### config.mk
export PLATFORM = asap7
export DESIGN_NAME = matmul_job_scheduler
export DESIGN_NICKNAME = d
export VERILOG_FILES = /design/src/rtl/matmul_job_scheduler.sv
export SDC_FILE = /design/constraint.sdc
export NUM_CORES = 1
export LEC_CHECK = 0
export ABC_AREA = 0
export ABC_CLOCK_PERIOD_IN_PS = 310
export BUFFER_PORTS_ARGS = -buffer_cell BUFx4_ASAP7_75t_R
export CORE_UTILIZATION = 40
export CORNER = BC
export DETAILED_ROUTE_END_ITERATION = 7
export GPL_ROUTABILITY_DRIVEN = 0
export GPL_TIMING_DRIVEN = 0
export PLACE_DENSITY = 0.62
export SLEW_MARGIN = 5
export SYNTH_ARGS = -nofsm -noshare
export SYNTH_HDL_FRONTEND = slang
export SYNTH_SLANG_ARGS = --single-unit
### constraint.sdc
# times in ps, capacitances in fF
create_clock -name ap_clk -period 310 [get_ports ap_clk]
set_clock_uncertainty 20 [all_clocks]
set_input_delay 31 -clock ap_clk [delete_from_list [all_inputs] [get_ports ap_clk]]
set_output_delay 31 -clock ap_clk [all_outputs]
set_load 2 [all_outputs]
### src/rtl/matmul_job_scheduler.sv
// matmul_job_scheduler
//   Round-robin scheduler that shares one matrix_mult kernel (ap_ctrl_chain)
//   among NUM_REQ requesters. It grants one job at a time and drives the kernel
//   ap_start/ap_continue handshake. It steers the kernel memory-port mux
//   through sel, measures per-job latency, counts completed jobs and aborts a
//   job that runs too long.
//
//   Ports
//     ap_clk, ap_rst_n     clock, asynchronous active-low reset
//     req_valid[N]         level request per requester, held until req_ready
//     req_ready[N]         one-cycle one-hot grant pulse
//     req_done[N]          one-cycle completion pulse to the owning requester
//     req_err[N]           one-cycle watchdog pulse to the owning requester
//     sel                  index of the owning requester, stable while busy
//     busy                 high from grant until the scheduler is idle again
//     kern_ap_*            ap_ctrl_chain handshake with the kernel
//     last_latency         cycles (first start .. done inclusive) of last good job
//     job_count            number of successful jobs, saturating
module matmul_job_scheduler #(
   parameter int unsigned NUM_REQ = 4,
   parameter int unsigned REQ_W   = (NUM_REQ > 1) ? $clog2(NUM_REQ) : 1,
   parameter int unsigned CNT_W   = 32,
   parameter int unsigned TIMEOUT = 4096
) (
   input  logic               ap_clk,
   input  logic               ap_rst_n,
   input  logic [NUM_REQ-1:0] req_valid,
   output logic [NUM_REQ-1:0] req_ready,
   output logic [NUM_REQ-1:0] req_done,
   output logic [NUM_REQ-1:0] req_err,
   output logic [REQ_W-1:0]   sel,
   output logic               busy,
   output logic               kern_ap_start,
   input  logic               kern_ap_ready,
   input  logic               kern_ap_done,
   input  logic               kern_ap_idle,
   output logic               kern_ap_continue,
   output logic [CNT_W-1:0]   last_latency,
   output logic [CNT_W-1:0]   job_count
);

   typedef enum logic [2:0] {
      S_IDLE  = 3'd0,
      S_START = 3'd1,
      S_RUN   = 3'd2,
      S_DONE  = 3'd3,
      S_DRAIN = 3'd4
   } state_e;

   state_e               state_q, state_d;
   logic [REQ_W-1:0]     sel_q, sel_d;
   logic [REQ_W-1:0]     rr_q, rr_d;
   logic [CNT_W-1:0]     lat_q, lat_d;
   logic [CNT_W-1:0]     last_lat_q, last_lat_d;
   logic [CNT_W-1:0]     job_cnt_q, job_cnt_d;
   logic [NUM_REQ-1:0]   ready_q, ready_d;
   logic [NUM_REQ-1:0]   done_q, done_d;
   logic [NUM_REQ-1:0]   err_q, err_d;
   logic                 busy_q, busy_d;
   logic                 start_q, start_d;
   logic                 cont_q, cont_d;

   logic [NUM_REQ-1:0]   hi_req_s;
   logic [REQ_W-1:0]     hi_idx_s;
   logic [REQ_W-1:0]     low_idx_s;
   logic [REQ_W-1:0]     grant_idx_s;
   logic                 timeout_s;

   function automatic logic [NUM_REQ-1:0] onehot(input logic [REQ_W-1:0] idx);
      onehot = {{(NUM_REQ-1){1'b0}}, 1'b1} << idx;
   endfunction

   function automatic logic [REQ_W-1:0] wrap_inc(input logic [REQ_W-1:0] idx);
      wrap_inc = (idx == REQ_W'(NUM_REQ - 1)) ? {REQ_W{1'b0}} : idx + {{(REQ_W-1){1'b0}}, 1'b1};
   endfunction

   assign timeout_s = (lat_q == CNT_W'(TIMEOUT));

   // Round-robin pick: lowest valid index at or above rr_q, else lowest valid overall (wrap).
   always_comb begin
      hi_req_s  = {NUM_REQ{1'b0}};
      hi_idx_s  = {REQ_W{1'b0}};
      low_idx_s = {REQ_W{1'b0}};
      for (int i = 0; i < int'(NUM_REQ); i++) begin
         hi_req_s[i] = (i >= int'(rr_q)) ? req_valid[i] : 1'b0;
      end
      // Descending scan so the lowest matching index is the one left standing.
      for (int i = int'(NUM_REQ) - 1; i >= 0; i--) begin
         low_idx_s = req_valid[i] ? REQ_W'(i) : low_idx_s;
         hi_idx_s  = hi_req_s[i]  ? REQ_W'(i) : hi_idx_s;
      end
      grant_idx_s = (|hi_req_s) ? hi_idx_s : low_idx_s;
   end

   // Next-state and next-output logic of the job FSM.
   always_comb begin
      state_d    = state_q;
      sel_d      = sel_q;
      rr_d       = rr_q;
      lat_d      = lat_q;
      last_lat_d = last_lat_q;
      job_cnt_d  = job_cnt_q;
      ready_d    = {NUM_REQ{1'b0}};
      done_d     = {NUM_REQ{1'b0}};
      err_d      = {NUM_REQ{1'b0}};
      case (state_q)
         S_IDLE: begin
            if ((|req_valid) && kern_ap_idle) begin
               state_d = S_START;
               sel_d   = grant_idx_s;
               ready_d = onehot(grant_idx_s);
               lat_d   = {{(CNT_W-1){1'b0}}, 1'b1};
            end else begin
               state_d = S_IDLE;
            end
         end
         S_START: begin
            // done is only meaningful once the kernel has accepted the start.
            if (kern_ap_ready && kern_ap_done) begin
               state_d = S_DONE;
               done_d  = onehot(sel_q);
            end else if (timeout_s) begin
               state_d = S_DRAIN;
               err_d   = onehot(sel_q);
            end else if (kern_ap_ready) begin
               state_d = S_RUN;
               lat_d   = lat_q + {{(CNT_W-1){1'b0}}, 1'b1};
            end else begin
               lat_d   = lat_q + {{(CNT_W-1){1'b0}}, 1'b1};
            end
         end
         S_RUN: begin
            if (kern_ap_done) begin
               state_d = S_DONE;
               done_d  = onehot(sel_q);
            end else if (timeout_s) begin
               state_d = S_DRAIN;
               err_d   = onehot(sel_q);
            end else begin
               lat_d   = lat_q + {{(CNT_W-1){1'b0}}, 1'b1};
            end
         end
         S_DONE: begin
            state_d    = S_IDLE;
            last_lat_d = lat_q;
            job_cnt_d  = (job_cnt_q == {CNT_W{1'b1}}) ? job_cnt_q
                                                       : job_cnt_q + {{(CNT_W-1){1'b0}}, 1'b1};
            rr_d       = wrap_inc(sel_q);
         end
         S_DRAIN: begin
            if (kern_ap_idle) begin
               state_d = S_IDLE;
               rr_d    = wrap_inc(sel_q);
            end else begin
               state_d = S_DRAIN;
            end
         end
         default: begin
            state_d = S_IDLE;
         end
      endcase
      busy_d  = (state_d != S_IDLE);
      start_d = (state_d == S_START);
      cont_d  = (state_d == S_DONE) || (state_d == S_DRAIN);
   end

   // State and registered-output flops; reset clears everything, aborting any job silently.
   always_ff @(posedge ap_clk or negedge ap_rst_n) begin
      if (!ap_rst_n) begin
         state_q    <= S_IDLE;
         sel_q      <= {REQ_W{1'b0}};
         rr_q       <= {REQ_W{1'b0}};
         lat_q      <= {CNT_W{1'b0}};
         last_lat_q <= {CNT_W{1'b0}};
         job_cnt_q  <= {CNT_W{1'b0}};
         ready_q    <= {NUM_REQ{1'b0}};
         done_q     <= {NUM_REQ{1'b0}};
         err_q      <= {NUM_REQ{1'b0}};
         busy_q     <= 1'b0;
         start_q    <= 1'b0;
         cont_q     <= 1'b0;
      end else begin
         state_q    <= state_d;
         sel_q      <= sel_d;
         rr_q       <= rr_d;
         lat_q      <= lat_d;
         last_lat_q <= last_lat_d;
         job_cnt_q  <= job_cnt_d;
         ready_q    <= ready_d;
         done_q     <= done_d;
         err_q      <= err_d;
         busy_q     <= busy_d;
         start_q    <= start_d;
         cont_q     <= cont_d;
      end
   end

   assign req_ready        = ready_q;
   assign req_done         = done_q;
   assign req_err          = err_q;
   assign sel              = sel_q;
   assign busy             = busy_q;
   assign kern_ap_start    = start_q;
   assign kern_ap_continue = cont_q;
   assign last_latency     = last_lat_q;
   assign job_count        = job_cnt_q;

endmodule

### Word-level counts from Yosys, hierarchy flattened

Cells that the tools add are included.

* muxes and demuxes: 36
* bitwise logic cells: 1
* $mul: 0
* $add $sub $neg: 3
* order comparisons: 3
* shift-type cells: 2
* reductions and logical operators: 13
* div/mod/pow operators: 0
* equality and inequality tests: 14

Operator list (count)
* $mux 32: 4
* $pmux 32 s3: 1
* $add 32x1->32 const B: 2
* $eq 32x13->1 const B: 1
* $eq 32x32->1 const B: 1
* $mux 4: 7
* $mux 2: 10
* $mux 3: 6
* $pmux 4 s2: 2
* $pmux 3 s4: 1
* $eq 3x2->1 const B: 3
* $ne 2x2->1 const B: 4
* $reduce_or 4->1: 2
* $shl 1x2->4 const A: 2
* $eq 3x1->1 const B: 2
* $eq 3x3->1 const B: 2
* $reduce_and 2->1: 3
* $reduce_bool 3->1: 2
* $ge 1x2->1 const A: 2
* $mux 1: 4
* $pmux 2 s2: 1
* $reduce_and 4->1: 1
* $logic_not 3->1: 1
* $add 2x1->2 const B: 1
* 6 further kinds: 7

* logic and storage cells: 84
* bits in registers: 118
* bits in read-only memories: 0
* memories: 0
* memory bits (writable): 0
* latch bits: 0
* output and inout port bits: 81
* input port bits: 9

### Longest topological paths before layout

Gate-level depths: netlist of run 1.

* depth after elaboration: 9
* depth in mapped cells: 9
* gate-level depth less buffers: 6

### Worst setup path before layout of run 1

OpenSTA, ideal clock, no wires.

* path type: register to register
* start point: register lat_q[20]
* end point: register lat_q[28]
* clock period less this slack: 259.3 ps
* path buffers: 3
* data arrival time: 224.5 ps
* setup time: 14.8 ps
* path slack: 50.7 ps
* data required time: 275.2 ps
* stages on the path, launching flop included: 9
* cell sequence: DFFASRHQNx1 -> AND4x1 -> AND5x1 -> AND4x1 -> BUFx6f -> AO21x1 -> BUFx6f -> BUFx2 -> OA211x2

* longest elaborated chain between the ends: 4
* elaborated cells on any way between the ends: 6
* those cells by class: add/sub: 1; eq/ne: 1; mux: 4

RTL lines
* from (decl): RTL line 53 `logic [CNT_W-1:0] lat_q, lat_d;`
* from (signal assigned): RTL line 173 `lat_q <= {CNT_W{1'b0}};`
* from (signal assigned): RTL line 186 `lat_q <= lat_d;`
* $add 32x1->32 or $eq 32x13->1 (tied branches)
* $mux 32 *: RTL line 122 `end else if (timeout_s) begin`
* $mux 32 (on tied branches): RTL line 133, 119
* $pmux 32 s3 *: RTL line 106 `case (state_q)`

Every way passes the cells marked *; elsewhere a longest branch is shown, timed or not. The select of a mux whose other input is x is not followed.
A chain may end at the register's enable or synchronous reset.

### Worst setup path in the final report of run 1

* start point: register lat_q[6]
* end point: register lat_q[25]

The elaborated chain is that of the path after synthesis.

==> results of run 1 <==
==> sequential cells by signal (all words and copies together) (netlist names) <==
signal and flops:
busy 1, job_count 32, kern_ap_continue 1, kern_ap_start 1, last_latency 32, lat_q 32, req_done 4, req_err 4
req_ready 4, rr_q 2, sel 2, state_q 3
==> what timing repair did <==
| item | in CTS | in global routing |
|---|---|---|
| hold endpoints to repair | 36 | 6 |
| resized for setup | 0 | 0 |
| setup endpoints to repair | 0 | 0 |
| hold buffers | 17 | 4 |
==> through the flow <==
step                hold slack, ps  cells  area (um2)    util
floorplan                   -5.904    703       92.34       -
global placement             20.18    900       104.6  0.4883
detailed placement           20.65    900       104.6  0.4883
CTS                         0.2832    948       111.0  0.5185
global route                 1.674    952       111.3  0.5199
finish                      -7.480    952       111.3  0.5199
==> logic make-up (layout without fill, tap and decap cells) <==
group                  Yosys count  in the layout  share of synthesized area
AO/OA/AOI/OAI                  119            119                     0.1615
XOR/XNOR                        19             19                    0.03494
buffers and inverters          138            279                    0.08442
flip-flops                     118            118                     0.5129
other                            1            118                  0.0005015
AND/OR/NAND/NOR                191            191                     0.2058
==> worst max path at each step <==
stage / depth (start not counted) / start / end
after floorplan: 8 / lat_q[20] / lat_q[28]
after global placement: 6 / lat_q[6] / lat_q[31]
after detailed placement: 6 / lat_q[6] / lat_q[31]
after CTS: 6 / lat_q[6] / lat_q[31]
after global routing: 6 / lat_q[6] / lat_q[25]
final: 6 / lat_q[6] / lat_q[25]
==> final cells by class <==
type	count	area, um2
inverters	113	4.957
plain buffers	25	2.406
well taps	108	3.149
repair buffers	110	10.61
multi-input cells	329	35.08
tie cells	118	5.161
clock inverters	6	0.4520
flip-flops and latches	118	44.73
clock buffers	25	4.782
fillers	1122	102.8
==> critical path, cell delays in order, from the launching register on <==
cell,delay (ps)
DFFASRHQNx1,58
OR3x1,37
OR4x1,47
OR2x2,26
AOI211x1,38
AO31x2,24
OA211x2,19
==> power breakdown <==
part           total [W]  switching, W  internal, W
combinational    0.00101      0.000504     0.000511
sequential      0.000707     0.0000753     0.000632
clock           0.000674      0.000241     0.000433
total            0.00240      0.000820      0.00158
==> layer usage <==
layer | up-vias | routed length (um) | track usage
M1 | 2327 | - | -
M3 | 328 | 845 | 0.1485
M4 | 68 | 134 | 0.02420
M6 | 0 | 0 | 0
M7 | - | 0 | 0
M5 | 0 | 56 | 0.02708
M2 | 3412 | 685 | 0.1761
==> layout by cell type, fill, tap and decap left out, types with 5 or more instances in the layout <==
cell type | synthesis | layout
OR3x1 | 35 | 35
NOR2x1 | 14 | 14
BUFx10 | 0 | 16
TIEHIx1 | 1 | 118
OR2x2 | 16 | 16
OR5x1 | 11 | 11
OR4x1 | 19 | 19
OA21x2 | 37 | 37
OA211x2 | 13 | 13
AND2x2 | 11 | 11
AOI21x1 | 10 | 10
OAI21x1 | 24 | 24
BUFx4 | 0 | 90
INVx3 | 0 | 5
XNOR2x2 | 18 | 18
AO31x2 | 7 | 7
AND3x1 | 20 | 20
INVx1 | 112 | 112
AND4x1 | 15 | 15
BUFx6f | 5 | 5
NAND2x1 | 41 | 41
DFFASRHQNx1 | 118 | 118
BUFx8 | 0 | 5
AO21x1 | 18 | 18
BUFx2 | 17 | 39
==> results.toml, run 1 <==
[global_routing]
track_usage = 0.07639
grt_pass1_vias = 5810
grt_pass1_wl_mm = 2.808
grt_max_degree = 119
grt.overflow.total = 0

[yosys]
synth_area_leader_cell = "DFFASRHQNx1"
yosys-top-cells-count = "DFFASRHQNx1, INVx1, NAND2x1"
syn_area_per_cell_um2 = 0.1488
synth_area_um2 = 87.22
async_flop_share = 1.000
ys_ff_latch = 118
ys_seq_area_frac = 0.5129
synth_area_leaders = "DFFASRHQNx1, INVx1, OA21x2"
yosys_warnings = 1
syn_inst = 586
synth_most_common_cell = "DFFASRHQNx1"
synthFlopType = "DFFASRHQNx1"
synth_top_area_frac = 0.5129
netlist-cell-type-count = 33

[cts]
cts_num_sinks = 118
cts-htree-levels = 4
cts_setup_buffers = 0
cts_tree = "built"
clockBufferDepth = 2
root_buffer = "BUFx4"
cts_buffers = 17
clk_latency_ps = 64
path_clk_slew_ps = 11

[sta]
slew_headroom = 0.1200
hold_ws_ps = -7.480
slew_violations = 0
tightestPinTransition_ps = 281.6
rsz0062_at_grt = "no"
tns_ps = 0
clock.fmax_mhz = 3439
fin_ws_ps = 19.23
fin_crit_sh = 0.9380
finalHoldViolations = 5
post-route-min-period_ps = 290.8
finalSetupViolCount = 0

[floorplanning]
coreArea_um2 = 214.2
die_h_um = 16.77
die_w_um = 16.77
num_io_pins = 90
rows = 54
fp.dieArea_um2 = 281.1
start_util = 0.4073

[routing]
wl_mm = 1.721
num_vias = 6135
viasPerCell = 6.444
drt_iter0_drc = 174
first_pass_iters = 5
post_drt_wl_per_cell_um = 1.808
route.detailed.drc = 0
ant_nets = 0

[hold_path]
hold_class = "in -> async"

[worst_setup_path]
reg2reg_from = "lat_q[6]"
critical_path_class = "reg -> reg"
critPathRequiredTime_ps = 335
r2r.worst_path.cells = 6
arrival_ps = 316
endpoint_kind = "flip-flop"
reg2reg_slack_ps = 19
worstSetupStartpointType = "flip-flop"
crit_fanout = 9
worst_r2r_endpoint = "lat_q[25]"

[pwr]
p_total_w = 0.002397
ir_drop_mv = 5.593
power_density_mw_per_mm2 = 21530
p_leak_nw = 55.67

[placed_design]
pre_cts_ws_ps = 27.57
hpwl_mm = 1.244
io_buffers = 89

[run]
maxCapViolCount = 0

[final_layout]
nets = 841
area_growth_syn_to_layout_pct = 27.65
diodes = 0
final_layout_size_suffix_gt1_frac = 0.3223

[outcome]
failed_checks = "hold timing"
outcome = "complete, but fails checks"
Note: power is estimated with default switching activity, not from simulation.
==> run 2, diff against run 1 <==
Settings changed: CELL_PAD_IN_SITES_DETAIL_PLACEMENT set to 0, CELL_PAD_IN_SITES_GLOBAL_PLACEMENT set to 1, PLACE_DENSITY 0.62 to 0.72.
==> results.toml, run 2 (synthesis results as in run 1) <==
[cts]
clockBufferDepth = 2
cts_resized = 0
root_buffer = "BUFx4"
clk_latency_ps = 61
cts-htree-levels = 4
cts_buffers = 17
cts_num_sinks = 118
cts_tree = "built"
path_clk_slew_ps = 10

[final_layout]
layout_common_cells = "DFFASRHQNx1, TIEHIx1, INVx1"
nets = 841
final_layout_size_suffix_gt1_frac = 0.3223
area_growth_syn_to_layout_pct = 28.33
fin_area_um2 = 111.9
utilization = 0.5227
diodes = 0

[global_routing]
grt.overflow.total = 0
track_usage = 0.07818
grt_pass1_vias = 5806
grt_max_degree = 119
grt_pass1_wl_mm = 2.876

[routing]
dr_wl_m3_um = 863
route.detailed.drc = 0
wl_mm = 1.746
post_drt_wl_per_cell_um = 1.834
drt_iter0_drc = 135
num_vias = 6158
ant_nets = 0
wl_m2_um = 708
wl_m4_um = 120
first_pass_iters = 4
viasPerCell = 6.468
routed.top_layer = "M5"

[worst_setup_path]
endpoint_kind = "flip-flop"
worstPathCellList = "OR3x1, OR4x1, OR2x2, AOI211x1, AO31x2, AND3x2"
crit_fanout = 9
critPathMaxStageDelay_ps = 58
r2r.worst_path.cells = 6
cpMaxStageDelayCell = "DFFASRHQNx1"
reg2reg_slack_ps = 21
worst_r2r_endpoint = "lat_q[31]"
path_delay_family = "simple AND/OR/NAND/NOR gates"
reg2reg_from = "lat_q[6]"
critical_path_class = "reg -> reg"
arrival_ps = 313
worstSetupStartpointType = "flip-flop"
critPathRequiredTime_ps = 335
crit_buf_inv = 0

[outcome]
outcome = "finished, final reports clean"

[sta]
finalHoldViolations = 0
hold_ws_ps = 0.5075
finalSetupViolCount = 0
clock.fmax_mhz = 3463
slew_headroom = 0.5884
rsz0062_at_grt = "no"
fin_crit_sh = 0.9314
slew_violations = 0
tns_ps = 0
post-route-min-period_ps = 288.7
tightestPinTransition_ps = 131.7

[pwr]
power_density_mw_per_mm2 = 21820
p_total_w = 0.002442
ir_drop_mv = 5.123
p_leak_nw = 56.35

[placed_design]
io_buffers = 89
placed_area_um2 = 104.6
hpwl_mm = 1.255

[floorplanning]
start_util = 0.4073
rows = 54
num_io_pins = 90
coreArea_um2 = 214.2
die_w_um = 16.77
die_h_um = 16.77
fp.dieArea_um2 = 281.1

[run]
maxCapViolCount = 0

[hold_path]
hold_class = "in -> async"
## run 2: worst max-delay path by stage
stage,slack (ps),end,from,cells after the start
after detailed placement,28,lat_q[31],lat_q[6],6
after global routing,15,lat_q[31],lat_q[6],6
final,21,lat_q[31],lat_q[6],6
after global placement,28,lat_q[31],lat_q[6],6
after floorplan,51,lat_q[28],lat_q[20],8
after CTS,23,lat_q[31],lat_q[6],6
## run 2: layout make-up
type / instances / area, um2
fillers: 1164 / 102.2
flip-flops and latches: 118 / 44.73
multi-input cells: 329 / 35.08
repair buffers: 110 / 10.86
clock buffers: 27 / 5.249
tie cells: 118 / 5.161
inverters: 113 / 4.957
well taps: 108 / 3.149
plain buffers: 25 / 2.406
clock inverters: 4 / 0.3353
## run 2: stage by stage
stage                     cells  setup WS [ps]
after floorplan             703          50.66
after global placement      900          28.34
after detailed placement    900          28.20
after CTS                   948          22.91
after global routing        952          15.09
final                       952          21.25
## run 2: report_power, final
group / switching [W] / internal, W
clock: 0.000240 / 0.000473
sequential: 0.0000755 / 0.000631
combinational: 0.000509 / 0.000513
## run 2: layer usage
| metal | GRT usage | vias to the layer above |
|---|---|---|
| M7 | 0 | - |
| M6 | 0 | 0 |
| M5 | 0.02434 | 0 |
| M4 | 0.02461 | 68 |
| M3 | 0.1529 | 286 |
| M2 | 0.1826 | 3477 |
| M1 | - | 2327 |
## run 2: worst min-delay path: cells and delay by family
| kind | cells | cell delay (ps) |
|---|---|---|
| buffers and inverters | 4 | 70 |
## run 2: timing repair
action | in CTS | in global routing
hold buffers | 17 | 3
endpoints found under the setup margin | 0 | 0
hold endpoints to repair | 19 | 55
setup buffers | 0 | 0
==> run 3, diff against run 2 <==
Settings changed: ABC_AREA 0 to 1, SLEW_MARGIN 5 to 20.
==> results.toml, run 3 <==
[routing]
wl_m4_um = 138
first_pass_iters = 4
drt_iter0_drc = 114
dr_wl_m3_mm = 1.113
ant_nets = 0
viasPerCell = 6.309
post_drt_wl_per_cell_um = 1.890
route.detailed.drc = 0
wl_m2_um = 976
num_vias = 7615
wl_mm = 2.281
routed.top_layer = "M5"

[worst_setup_path]
r2r.worst_path.cells = 9
worst_r2r_endpoint = "lat_q[16]"
reg2reg_slack_ps = 35
worstSetupStartpointType = "flip-flop"
reg2reg_from = "lat_q[13]"
critPathRequiredTime_ps = 336
crit_fanout = 10
critical_path_class = "reg -> reg"
startpoint = "lat_q[13]"
endpoint_kind = "flip-flop"
arrival_ps = 301

[final_layout]
final_common_cell = "NOR2x1"
regArea_um2 = 44.73
fin_area_um2 = 134.0
area_growth_syn_to_layout_pct = 23.27
fill_cells = 1468
diodes = 0
final_layout_size_suffix_gt1_frac = 0.2585
nets = 1083
layout_common_cells = "NOR2x1, INVx1, DFFASRHQNx1, TIEHIx1"
multi_input_area_um2 = 53.57

[floorplanning]
fp.dieArea_um2 = 341.7
start_util = 0.4087
num_io_pins = 90
rows = 60
coreArea_um2 = 265.9
die_w_um = 18.48
die_h_um = 18.48

[yosys]
ys_ff_latch = 118
synth_top_area_frac = 0.4115
yosys-top-cells-count = "NOR2x1, INVx1, DFFASRHQNx1"
ys_seq_area_frac = 0.4115
yosys_warnings = 1
syn_area_per_cell_um2 = 0.1313
async_flop_share = 1.000
synth_most_common_cell = "NOR2x1"
synth_area_leader_cell = "DFFASRHQNx1"
syn_inst = 828
synthFlopType = "DFFASRHQNx1"
netlist-cell-type-count = 31
synth_area_leaders = "DFFASRHQNx1, NOR2x1, NAND2x1"
synth_area_um2 = 108.7

[cts]
root_buffer = "BUFx4"
cts_tree = "built"
cts_resized = 0
cts_buffers = 17
clockBufferDepth = 2
path_clk_slew_ps = 12
cts-htree-levels = 4
cts_num_sinks = 118
clk_latency_ps = 63

[sta]
slew_violations = 0
finalSetupViolCount = 0
finalHoldViolations = 0
post-route-min-period_ps = 275.4
clock.fmax_mhz = 3631
tightestPinTransition_ps = 87.20
tns_ps = 0
slew_headroom = 0.7275
fin_crit_sh = 0.8884
rsz0062_at_grt = "no"

[hold_path]
min_from = "kern_ap_done"
min_path_cells = 6
hold_class = "in -> reg"
holdPathEnd = "state_q[2]"

[placed_design]
placed_area_um2 = 126.4
io_buffers = 89
hpwl_mm = 1.712

[pwr]
switching_share = 0.4392
p_int_w = 0.001154
p_comb_frac = 0.431
p_leak_nw = 71.37
p_sw_w = 0.0009041
seq_power_share = 0.254
power_density_mw_per_mm2 = 15360
p_clk_frac = 0.315
ir_drop_mv = 6.910

[global_routing]
grt.overflow.total = 0
grt_pass1_wl_mm = 3.608
grt_pass1_vias = 6862
grt_max_degree = 119
track_usage = 0.08233

[outcome]
outcome = "finished, final reports clean"

[run]
maxCapViolCount = 0
## run 3: changes by cell type after synthesis, moves of 19 or more
cell / before / now
NOR2x1: 14 / 131
NAND2x1: 41 / 90
AO21x1: 18 / 55
OR3x1: 35 / 0
AOI21x1: 10 / 43
OA21x2: 37 / 11
AND2x2: 11 / 34
XOR2x2: 1 / 20
## run 3: cell type report
cell class              instances  area share
clock buffers                  18     0.02688
multi-input cells             530      0.3998
clock inverters                14     0.01469
well taps                     120     0.02612
repair buffers                110     0.08292
flip-flops and latches        118      0.3338
plain buffers                  41     0.03069
tie cells                     118     0.03852
inverters                     138     0.04657
## run 3: per-stage QoR
step / worst slack (ps) / power [W] / hold WS [ps] / util / std cells
4_1_cts: 37.64 / 0.002074 / 1.673 / 0.5003 / 1201
6_report: 34.59 / 0.002058 / 5.148 / 0.5038 / 1207
5_1_grt: 26.29 / 0.002137 / 3.206 / 0.5038 / 1207
3_5_place_dp: 40.63 / 0.001417 / 17.41 / 0.4753 / 1154
3_3_place_gp: 41.55 / 0.001415 / 17.20 / 0.4753 / 1154
2_1_floorplan: 70.05 / 0.001210 / -5.904 / - / 945
## run 3: what timing repair did
| item | CTS | global route |
|---|---|---|
| hold endpoints to repair | 38 | 58 |
| hold buffers | 15 | 4 |
| setup buffers | 0 | 0 |
## run 3: worst max-delay path, stage by stage (launching register included)
cell and delay [ps]:
DFFASRHQNx1 56, INVx1 26, NOR3x1 19, NAND2x1 12
NOR2x1 16, NAND2x2 19, OAI21x1 25, BUFx6f 26
BUFx6f 19, OAI21x1 12
## run 3: worst max path at each step
stage	endpoint	slack [ps]	cells after the start
CTS	lat_q[19]	38	9
finish	lat_q[16]	35	9
detailed placement	lat_q[24]	41	9
floorplan	lat_q[16]	70	9
global placement	lat_q[24]	42	9
global route	lat_q[16]	26	9
## run 3: cells by family (layout without fill, tap and decap cells)
family | count (synthesis) | after routing | share of synthesized area
AO/OA/AOI/OAI | 147 | 147 | 0.1414
XOR/XNOR | 20 | 20 | 0.02951
other | 1 | 118 | 0.0004024
flip-flops | 118 | 118 | 0.4115
buffers and inverters | 179 | 321 | 0.09524
AND/OR/NAND/NOR | 363 | 363 | 0.3219
## run 3: routing by layer
metal  vias to the layer above  global-route usage
M7                           -                   0
M6                           0                   0
M5                           0             0.01873
M4                          65             0.02019
M3                         313              0.1643
M2                        4277              0.2000
M1                        2960                   -
## run 3: power groups by stage
stage / logic (W) / clock network [W] / registers, W
after floorplan: 0.000684 / 0 / 0.000526
after global placement: 0.000883 / 0 / 0.000532
after detailed placement: 0.000885 / 0 / 0.000532
after CTS: 0.000893 / 0.000657 / 0.000523
after global routing: 0.000933 / 0.000677 / 0.000527
final: 0.000888 / 0.000648 / 0.000522
